File: src/rtl/qspi_flash_responder.sv
// Single-lane SPI mode-0 flash responder: serves READ (0x03) from a req/ack memory
// port and READ-ID (0x9F) from a parameter, with all SPI pins oversampled on clock.
module qspi_flash_responder #(
  parameter logic [23:0] JEDEC_ID    = 24'hEF4016,
  parameter int unsigned SYNC_STAGES = 2
) (
  input  logic        clock,
  input  logic        reset,
  input  logic        spi_sck,
  input  logic        spi_cs_n,
  input  logic        spi_mosi,
  output logic        spi_miso,
  output logic        spi_miso_oe,
  output logic        mem_req,
  output logic [23:0] mem_addr,
  input  logic        mem_ack,
  input  logic [7:0]  mem_rdata,
  output logic        busy,
  output logic        underrun,
  output logic        bad_cmd
);

  localparam logic [7:0] OP_READ = 8'h03;
  localparam logic [7:0] OP_ID   = 8'h9F;

  typedef enum logic [2:0] {S_IDLE, S_CMD, S_ADDR, S_DATA, S_ID, S_IGNORE} state_t;

  state_t state, state_next;

  logic [SYNC_STAGES-1:0] sck_sync, cs_sync, mosi_sync;
  logic        sck_prev, cs_prev;
  logic        sck_s, cs_s, mosi_s;
  logic        sck_rise, sck_fall, cs_fall;
  logic [22:0] rx;
  logic [23:0] shift_in;
  logic [7:0]  tx;
  logic [4:0]  bit_cnt;
  logic [2:0]  fall_cnt;
  logic [1:0]  id_idx;
  logic [7:0]  pf_data;
  logic        pf_valid;
  logic [23:0] rd_addr;
  logic        ack_take, ack_fresh;

  // NOTE: sequential state uses non-blocking assignments so every flop samples
  // the pre-edge value of its neighbours; blocking here would collapse the chain.
  always_ff @(posedge clock or posedge reset) begin
    if (reset) begin
      sck_sync  <= '0;
      cs_sync   <= '1;
      mosi_sync <= '0;
      sck_prev  <= 1'b0;
      cs_prev   <= 1'b1;
    end else begin
      sck_sync  <= {sck_sync[SYNC_STAGES-2:0], spi_sck};
      cs_sync   <= {cs_sync[SYNC_STAGES-2:0], spi_cs_n};
      mosi_sync <= {mosi_sync[SYNC_STAGES-2:0], spi_mosi};
      sck_prev  <= sck_s;
      cs_prev   <= cs_s;
    end
  end

  assign sck_s    = sck_sync[SYNC_STAGES-1];
  assign cs_s     = cs_sync[SYNC_STAGES-1];
  assign mosi_s   = mosi_sync[SYNC_STAGES-1];
  assign sck_rise = sck_s & ~sck_prev;
  assign sck_fall = ~sck_s & sck_prev;
  assign cs_fall  = ~cs_s & cs_prev;
  assign shift_in = {rx, mosi_s};

  // An ack only counts as fresh data if it answers the byte the next boundary needs;
  // acks for skipped (underrun) bytes or aborted frames are dropped.
  assign ack_take  = mem_ack & mem_req;
  assign ack_fresh = ack_take && (mem_addr == rd_addr);

  always_ff @(posedge clock or posedge reset) begin
    if (reset) state <= S_IDLE;
    else       state <= state_next;
  end

  // NOTE: state_next gets its default before any branch so no path leaves it
  // unassigned, which would otherwise infer a latch.
  always_comb begin
    state_next = state;
    if (cs_s) begin
      state_next = S_IDLE;
    end else begin
      unique case (state)
        S_IDLE: if (cs_fall) state_next = S_CMD;
        S_CMD: begin
          if (sck_rise && bit_cnt == 5'd7) begin
            if (shift_in[7:0] == OP_READ)    state_next = S_ADDR;
            else if (shift_in[7:0] == OP_ID) state_next = S_ID;
            else                             state_next = S_IGNORE;
          end
        end
        S_ADDR: if (sck_rise && bit_cnt == 5'd23) state_next = S_DATA;
        default: ;
      endcase
    end
  end

  assign spi_miso_oe = (state == S_DATA) || (state == S_ID);
  assign spi_miso    = spi_miso_oe ? tx[7] : 1'b1;
  assign busy        = (state != S_IDLE) && !cs_s;

  always_ff @(posedge clock or posedge reset) begin
    if (reset) begin
      rx       <= '0;
      tx       <= '0;
      bit_cnt  <= '0;
      fall_cnt <= '0;
      id_idx   <= '0;
      pf_data  <= '0;
      pf_valid <= 1'b0;
      rd_addr  <= '0;
      mem_req  <= 1'b0;
      mem_addr <= '0;
      underrun <= 1'b0;
      bad_cmd  <= 1'b0;
    end else begin
      underrun <= 1'b0;
      bad_cmd  <= 1'b0;
      // The handshake always completes, even if the frame that issued it is gone.
      if (ack_take) begin
        mem_req <= 1'b0;
        if (state == S_DATA && !cs_s && ack_fresh && !(sck_fall && fall_cnt == 3'd0)) begin
          pf_data  <= mem_rdata;
          pf_valid <= 1'b1;
        end
      end
      if (cs_s) begin
        bit_cnt  <= '0;
        fall_cnt <= '0;
        pf_valid <= 1'b0;
      end else begin
        unique case (state)
          S_IDLE: bit_cnt <= '0;
          S_CMD: begin
            if (sck_rise) begin
              rx <= shift_in[22:0];
              if (bit_cnt == 5'd7) begin
                bit_cnt  <= '0;
                fall_cnt <= '0;
                if (shift_in[7:0] == OP_ID) begin
                  tx     <= JEDEC_ID[23:16];
                  id_idx <= '0;
                end else if (shift_in[7:0] != OP_READ) begin
                  bad_cmd <= 1'b1;
                end
              end else begin
                bit_cnt <= bit_cnt + 5'd1;
              end
            end
          end
          S_ADDR: begin
            if (sck_rise) begin
              rx <= shift_in[22:0];
              if (bit_cnt == 5'd23) begin
                bit_cnt  <= '0;
                fall_cnt <= '0;
                rd_addr  <= shift_in;
                pf_valid <= 1'b0;
                if (!mem_req) begin
                  mem_req  <= 1'b1;
                  mem_addr <= shift_in;
                end
              end else begin
                bit_cnt <= bit_cnt + 5'd1;
              end
            end
          end
          S_DATA: begin
            if (sck_fall) begin
              fall_cnt <= fall_cnt + 3'd1;
              if (fall_cnt == 3'd0) begin
                // The address advances even on underrun so a late byte is never re-sent.
                rd_addr <= rd_addr + 24'd1;
                if (pf_valid) begin
                  tx       <= pf_data;
                  pf_valid <= 1'b0;
                end else if (ack_fresh) begin
                  tx <= mem_rdata;
                end else begin
                  tx       <= 8'hFF;
                  underrun <= 1'b1;
                end
              end else begin
                tx <= {tx[6:0], 1'b1};
              end
            end
            if (!mem_req && !pf_valid) begin
              mem_req  <= 1'b1;
              mem_addr <= rd_addr;
            end
          end
          S_ID: begin
            if (sck_fall) begin
              fall_cnt <= fall_cnt + 3'd1;
              if (fall_cnt == 3'd0) begin
                unique case (id_idx)
                  2'd0:    tx <= JEDEC_ID[23:16];
                  2'd1:    tx <= JEDEC_ID[15:8];
                  2'd2:    tx <= JEDEC_ID[7:0];
                  default: tx <= 8'hFF;
                endcase
                if (id_idx != 2'd3) id_idx <= id_idx + 2'd1;
              end else begin
                tx <= {tx[6:0], 1'b1};
              end
            end
          end
          default: ;
        endcase
      end
    end
  end

endmodule

File: config.mk
export PLATFORM = ihp-sg13g2
export DESIGN_NAME = qspi_flash_responder
export DESIGN_NICKNAME = d
export VERILOG_FILES = /design/src/rtl/qspi_flash_responder.sv
export SDC_FILE = /design/constraint.sdc
export NUM_CORES = 1
export LEC_CHECK = 0
export BUFFER_PORTS_ARGS = -buffer_cell sg13g2_buf_4
export CAP_MARGIN = 20
export CORE_ASPECT_RATIO = 0.5
export CORE_MARGIN = 20
export CORE_UTILIZATION = 55
export DETAILED_ROUTE_END_ITERATION = 8
export PLACE_DENSITY = 0.91
export SYNTH_ARGS = -nofsm -noshare
export SYNTH_HDL_FRONTEND = slang
export SYNTH_SLANG_ARGS = --single-unit
File: constraint.sdc
create_clock -name clock -period 2.6 [get_ports clock]
set_input_delay 0.52 -clock clock [delete_from_list [all_inputs] [get_ports clock]]
set_output_delay 0.52 -clock clock [all_outputs]
set_load 0.01 [all_outputs]
* Word-level counts from Yosys, hierarchy flattened
Cells that the tools add are included.
** Word-level totals
- Flip-flop bits (word level) :: 112
** Cells by class
- Reduce and logical (&&, ||, !) cells :: 34
- Multiplexer cells :: 77
- Equality and inequality tests :: 33
- Bitwise gates (word level) :: 7
- Add/subtract/negate cells :: 4
** Operators with widths (count)
- two-way mux 24 bit :: 8
- one-hot mux 24 bit (2 select lines) :: 2
- two-way mux 8 bit :: 9
- one-hot mux 8 bit (3 select lines) :: 2
- two-way mux 3 bit :: 11
- two-way mux 1 bit :: 28
- two-way mux 5 bit :: 5
- adder 24 x 1 -> 24 bit (second input constant) :: 1
- equality test 24 bit :: 1
- != test 3 bit (second input constant) :: 7
- != test 2 bit (second input constant) :: 9
- one-hot mux 3 bit (3 select lines) :: 2
- AND reduction 6 bit :: 3
- one-hot mux 5 bit (3 select lines) :: 1
- two-way mux 2 bit :: 6
- logical AND 1 bit :: 9
- equality test 8 x 2 -> 1 bit (second input constant) :: 1
- equality test 8 bit (second input constant) :: 1
- != test 2 x 1 -> 1 bit (second input constant) :: 4
- != test 8 x 2 -> 1 bit (second input constant) :: 1
- AND reduction 8 bit :: 1
- nonzero test 4 bit :: 2
- AND reduction 7 bit :: 1
- equality test 3 x 2 -> 1 bit (second input constant) :: 2
- other kinds (24) :: 38

* Depth between registers and ports, before layout
Gate-level depths: netlist of the first run.
- Depth in word-level cells :: 12
- Depth in mapped cells :: 10
- Gate-level depth less buffers :: 6

* Worst setup path after synthesis of the first run
Ideal clock, no wire load.
- Path kind :: input -> register
- From :: input mem_ack
- To :: register pf_data[4]
- Path buffers :: 1
- Arrival time :: 1.436 ns
- Library setup time :: 0.122 ns
- Path slack :: 1.042 ns
- Stages :: 7
- Path through :: and2_1 > nand4_1 > nor4_1 > and3_1 > and2_1 > buf_2 > mux2_1
** Between the ends
- Word-level cells in the longest chain between the ends :: 5
** Ends and longest elaborated chain
- start: declaration :: line 16 : input logic mem_ack,
- AND 1 bit * :: line 73 : assign ack_take = mem_ack & mem_req;
- logical AND 1 bit :: line 74 : assign ack_fresh = ack_take && (mem_addr == rd_addr);
- logical AND 1 bit (2 in a row) :: line 127 : if (state == S_DATA && !cs_s && ack_fresh && !(sck_fall && fall_cnt == 3'd0)) begin
- AND reduction 2 bit (no line) *
- end signal: assignment :: line 128 : pf_data <= mem_rdata;
- end: declaration :: line 40 : logic [7:0] pf_data;
Mark *: on every way between the ends. The rest lies on a longest branch, timed or not.
A chain may end at the register's enable or synchronous reset.

* Worst setup path after layout of the first run
- From :: register state[2]
- To :: output spi_miso
** Between the ends
- Word-level cells in the longest chain between the ends :: 3
- Elaborated cells on any way between the ends :: 4
- Those cells by class :: eq/ne (2); mux (1); reduce/logical (1)
** Ends and longest elaborated chain
- start: declaration :: line 28 : state_t state, state_next;
- start signal: assignment :: line 78 : else state <= state_next;
- equality test 3 x 2 -> 1 bit or equality test 3 bit (tied branches) :: line 103 : assign spi_miso_oe = (state == S_DATA) || (state == S_ID);
- logical OR 1 bit * :: line 103
- two-way mux 1 bit * :: line 104 : assign spi_miso = spi_miso_oe ? tx[7] : 1'b1;
- end: declaration :: line 12 : output logic spi_miso,
Marked as above.

==> out/summary.txt, run 1 <==
instance count of the mapped netlist: 667
Tightest Hold Check Type: reg2reg
maximum fanout along the worst path: 7
Worst EP required: 2.08 ns
maximum frequency from static timing analysis: 493 MHz
detailed-placement wirelength estimate: 16.3 mm
post-layout instance count excluding filler cells: 731
Boundary Pins: 44
cell occurring most often along the worst timing path: buf_1
static leakage: 555 nW
number of vias per cell after detailed routing: 7.34
maximum level of the CTS H-tree: 4
vias post-DR: 5366
WHS Path Cells: 0
Synthesized Nets: 681
cell area after synthesis: 11200 um^2
max incr delay on CP: 0.34 ns
Worst-Skew Late Latency: 0.30 ns
antenna diode count: 0
worst setup path class: reg2out
count of inserted tapcells: 0
number of nets with antenna violations after detailed routing: 0
wire length of the first global-routing pass: 34.7 mm
share of the yosys chip area belonging to registers: 0.488
worst-case reg-to-reg path depth: 7
kind of end point of the critical path: output pin
Mean Syn Cell Area: 16.8 um^2
final net count: 747
max capacitance violation total: 0
Overall Global Routing Usage: 0.0861
Avg WL per Cell: 30.1 um
die width: 242 um
fraction of layout instances using a drive strength above 1: 0.0985
worst IR drop on VDD: 13900 uV
leading cell types in the layout, fill and taps excluded: 112 x dfrbpq_1, 84 x o21ai_1, 55 x mux2_1
CP Data Arrival Time: 1.51 ns
number of max-fanout violations in the final report: 1
overflow left after global routing: 0
Metal2 routing resource usage after global routing: 0.226
number of setup violations in the final report: 0
synthesis-to-finish area growth: 11.0%
cell at the root of the clock tree: buf_8
number of different library cells in the post-synthesis netlist: 34
max-slew violation total from the final report: 0
Metal3 track demand over resource in global routing: 0.127
routability cong.: 0.490
total non-filler cell area in the finished layout: 12500 um^2
most common cell after layout, fill and taps aside: dfrbpq_1
power density cells: 409 nW/um^2
placed cells: 714
global routing Metal4 resource utilization: 0.00341
failing checks: max-fanout violations
Detailed Routing Iterations Pass 1: 5
end-of-flow core utilization: 0.629
post-cts sizing count: 0
share of the clock period used by the worst path: 0.780
clock tree from TritonCTS: done
sinks on the clock net: 112
TNS Setup: 0 ns
remaining design rule violation count: 0
Final Hold Violating Endpoints: 0
RSZ-0062 raised after global routing: no
hold-fix buffer count after cts: 0
global route hottest layer: Metal2
antenna violations before repair: 0
initial standard-cell utilization of the core: 0.567
Synthesis Warnings: 1
number of buffers created by CTS: 17
pin count of the biggest net entering global routing: 17
row cnt: 26
worst-margin pin slew: 0.514 ns
Setup crit start kind: flip-flop
Final Skew: 0.00417 ns
Seq cells post-synth: 112
result of the run: finished, violations left
Floorplan Core Area: 19800 um^2
layout filler cell count: 897
post-CTS repair timing setup buffer count: 0
sequence of cells on the critical path: buf_1 > buf_1 > inv_1 > o21ai_1 > nand2b_1 > buf_4
library cell contributing the largest single delay on the critical path: o21ai_1
via count of the first global-routing pass: 5222
total placed instance area: 11700 um^2
Initial DRC Count: 499
Min Clock Period, post-route: 2.03 ns
Die Area: 34200 um^2
Clock transition at path regs: 0.03 ns
die height: 141 um
buffers from clock root to sink, at most: 2
aggregate routed wire length: 22.0 mm
Rel. slew slack: 0.795
count of input and output buffers: 43
## critical path, delay by kind of cell (launching register included)
kind	cells	cell delay [ns]
DFF	1	0.23
AOI/OAI and AO/OA	1	0.34
buffers and inverters	4	0.50
and+or+nand+nor	1	0.13
## per-stage QoR
stage	power, mW	hold slack, ns	setup WS (ns)
after floorplan	3.45	0.184	0.891
after global placement	3.63	0.184	0.816
after detailed placement	3.68	0.185	0.665
after CTS	5.08	0.192	0.555
after global routing	5.24	0.193	0.432
final	5.10	0.193	0.571
## where the power goes
group	switching [mW]	total, mW	internal, mW
combinational	0.527	0.899	0.372
sequential	0.178	2.80	2.62
clock	0.478	1.40	0.921
total	1.18	5.10	3.91
## synth_stat cells, drive strengths merged
cell	count	area [um^2]
nand2b	29	263
dfrbpq	112	5490
a22oi	15	163
nor2	46	334
a221oi	5	72.6
xor2	2	29.0
o21ai	84	762
a21oi	46	423
or2	4	38.1
nand3	22	200
xnor2	16	232
or3	2	25.4
nand3b	4	50.8
and4	4	58.1
nor4	14	185
buf	53	562
nand2	49	356
nand4	21	229
and2	8	72.6
or4	1	14.5
nor2b	9	81.6
and3	5	63.5
mux2	55	998
inv	27	147
a21o	18	229
nor3	16	160
## routing by layer
metal	vias to the layer above	wire, um
Metal1	2557	-
Metal2	2528	11200
Metal3	281	9290
Metal4	0	1510
Metal5	-	0
## path summary, 6_finish.rpt
check	start	slack, ns	endpoint
max	state[2]	0.57	spi_miso
min	sck_sync[0]	0.19	sck_sync[1]
max reg2reg	fall_cnt[0]	0.69	rd_addr[20]
min reg2reg	sck_sync[0]	0.19	sck_sync[1]
max in group asynchronous	reset	1.37	id_idx[0]
min in group asynchronous	reset	0.50	mem_addr[8]
## registers in the layout (all words and copies together), names as in the netlist, 2 cells and up
name	cells
mem_addr	24
rd_addr	24
rx	23
pf_data	8
tx	8
bit_cnt	5
fall_cnt	3
state	3
cs_sync	2
id_idx	2
mosi_sync	2
sck_sync	2
## final cells by class
| cell class | count | area [um^2] | share of cell area |
|---|---|---|---|
| timing repair buffer | 100 | 1050 | 0.0838 |
| sequential | 112 | 5490 | 0.440 |
| multi-input combinational | 475 | 5040 | 0.404 |
| clock buffer | 17 | 749 | 0.0601 |
| inverter | 27 | 149 | 0.0119 |
## cell families after synthesis
family | Yosys count | synth area share
and+or+nand+nor | 234 | 0.190
xor gates and xnor gates | 18 | 0.0233
muxes | 55 | 0.0888
AOI/OAI and AO/OA | 168 | 0.147
buffers and inverters | 80 | 0.0631
DFF | 112 | 0.488
(Power assumes the default switching activity.)
==> inputs of run 2 (changes only) <==
==> constraint.sdc (replaced) <==
create_clock -name clock -period 1.8 [get_ports clock]
set_input_delay 0.36 -clock clock [delete_from_list [all_inputs] [get_ports clock]]
set_output_delay 0.36 -clock clock [all_outputs]
set_load 0.01 [all_outputs]
==> out/summary.txt, run 2 (synthesis gave the netlist of run 1 again) <==
max capacitance violation total: 0
worst-margin pin slew: 0.469 ns
via count of the first global-routing pass: 5459
worst IR drop on VDD: 8090 uV
launch point of the worst reg-to-reg path: bit_cnt[1]
maximum fanout along the worst path: 6
maximum level of the CTS H-tree: 4
sinks on the clock net: 112
Avg WL per Cell: 30.7 um
Tightest Hold Check Type: in2reg
clock tree from TritonCTS: done
Reg area: 5490 um^2
wire length of the first global-routing pass: 36.7 mm
TNS Setup: 0 ns
proportion of power drawn by the clock network: 0.272
die height: 141 um
remaining design rule violation count: 0
hold path startpoint: spi_mosi
Floorplan Core Area: 19800 um^2
Boundary Pins: 44
antenna violations before repair: 0
antenna diode count: 0
die width: 242 um
number of setup violations in the final report: 0
buffers from clock root to sink, at most: 2
routability cong.: 0.486
portion of total power attributed to sequential cells: 0.544
vias post-DR: 5562
total chip power: 7.43 mW
sequence of cells on the critical path: and3_1 > nand4_1 > o21ai_1 > nand4_1 > buf_1 > buf_1 > a21oi_1 > a21o_1
detailed-placement wirelength estimate: 17.1 mm
static leakage: 543 nW
startpoint of the worst setup timing path: bit_cnt[1]
pin count of the biggest net entering global routing: 17
Worst EP required: 1.98 ns
Top Registers: mem_addr x24, rd_addr x24, rx x23
count of input and output buffers: 43
max-slew violation total from the final report: 0
Sw Share: 0.235
Setup crit start kind: flip-flop
number of nets with antenna violations after detailed routing: 0
Detailed Routing Iterations Pass 1: 4
Int Power: 5.68 mW
result of the run: finished, violations left
power density cells: 585 nW/um^2
fraction of layout instances using a drive strength above 1: 0.107
Final Hold Violating Endpoints: 0
overflow left after global routing: 0
kind of end point of the critical path: flip-flop
row cnt: 26
library cell contributing the largest single delay on the critical path: dfrbpq_1
Worst-Skew Late Latency: 0.30 ns
WHS Path Cells: 1
CP Data Arrival Time: 1.84 ns
number of vias per cell after detailed routing: 7.36
leading cell types in the layout, fill and taps excluded: 112 x dfrbpq_1, 84 x o21ai_1, 69 x buf_1
failing checks: max-fanout violations
most common cell after layout, fill and taps aside: dfrbpq_1
max incr delay on CP: 0.23 ns
maximum frequency from static timing analysis: 601 MHz
number of max-fanout violations in the final report: 1
count of inserted tapcells: 0
area of the multi-input gates: 5040 um^2
Overall Global Routing Usage: 0.0915
Die Area: 34200 um^2
Initial DRC Count: 520
Final Skew: 0.00322 ns
share of the clock period used by the worst path: 0.925
layout filler cell count: 890
worst-case reg-to-reg path depth: 8
number of buffers created by CTS: 17
initial standard-cell utilization of the core: 0.567
power dissipated by switching net loads: 1.74 mW
synthesis-to-finish area growth: 13.0%
aggregate routed wire length: 23.2 mm
final net count: 772
cell at the root of the clock tree: buf_8
Min Clock Period, post-route: 1.66 ns
hold-fix buffer count after cts: 0
Comb pwr share: 0.184
Rel. slew slack: 0.813
worst setup path class: reg2reg
Clock transition at path regs: 0.03 ns
RSZ-0062 raised after global routing: no
run 2: changes by cell type in the layout (fill, tap and decap cells not counted), sizes merged:
cell	delta
buf	+25
run 2: critical path: cells and delay by family (launching register included):
family                 cells  cell delay [ns]
AOI/OAI and AO/OA          3             0.34
DFF                        1             0.23
buffers and inverters      2             0.36
and+or+nand+nor            3             0.62
run 2: metrics by stage:
stage               utilization  setup WS (ns)  hold WS, ns  cell area [um^2]  cells
finish                    0.641          0.136        0.148             12700    756
global route              0.641         0.0317        0.125             12700    756
CTS                       0.639         0.0252        0.134             12700    752
detailed placement        0.601          0.114        0.185             11900    735
global placement          0.601          0.169        0.184             11900    734
floorplan                     -          0.251        0.184             11200    667
run 2: worst paths after layout:
| check | end | slack, ns |
|---|---|---|
| hold reg to reg | mosi_sync[1] | 0.19 |
| max in group asynchronous | rx[7] | 0.90 |
| min in group asynchronous | rx[6] | 0.35 |
| setup reg to reg | mem_addr[1] | 0.14 |
| hold / removal | mosi_sync[0] | 0.15 |
| setup / recovery | mem_addr[1] | 0.14 |
run 2: area by class of cell:
cell class / instances / share of cell area
clock buffers: 17 / 0.0590
flip-flops and latches: 112 / 0.432
multi-input cells: 475 / 0.397
repair buffers: 125 / 0.0999
inverters: 27 / 0.0117
run 2: power by group through the flow:
stage | Sequential, mW | Combinational [mW] | Clock (mW)
final | 4.04 | 1.37 | 2.02
after global routing | 4.07 | 1.49 | 2.10
after CTS | 4.03 | 1.33 | 2.03
after detailed placement | 4.06 | 1.30 | 0
after global placement | 4.04 | 1.23 | 0
after floorplan | 3.94 | 1.04 | 0
run 2: what timing repair did:
item                       4_1_cts  5_1_grt
resized for setup                0        1
setup endpoints to repair        0        3
setup buffers                    0        4
run 2: routing by layer:
metal	wire length, um	vias up	GRT usage
Metal4	1830	8	0.00747
Metal3	9390	328	0.133
Metal5	66	-	0
Metal1	-	2623	-
Metal2	11900	2603	0.240
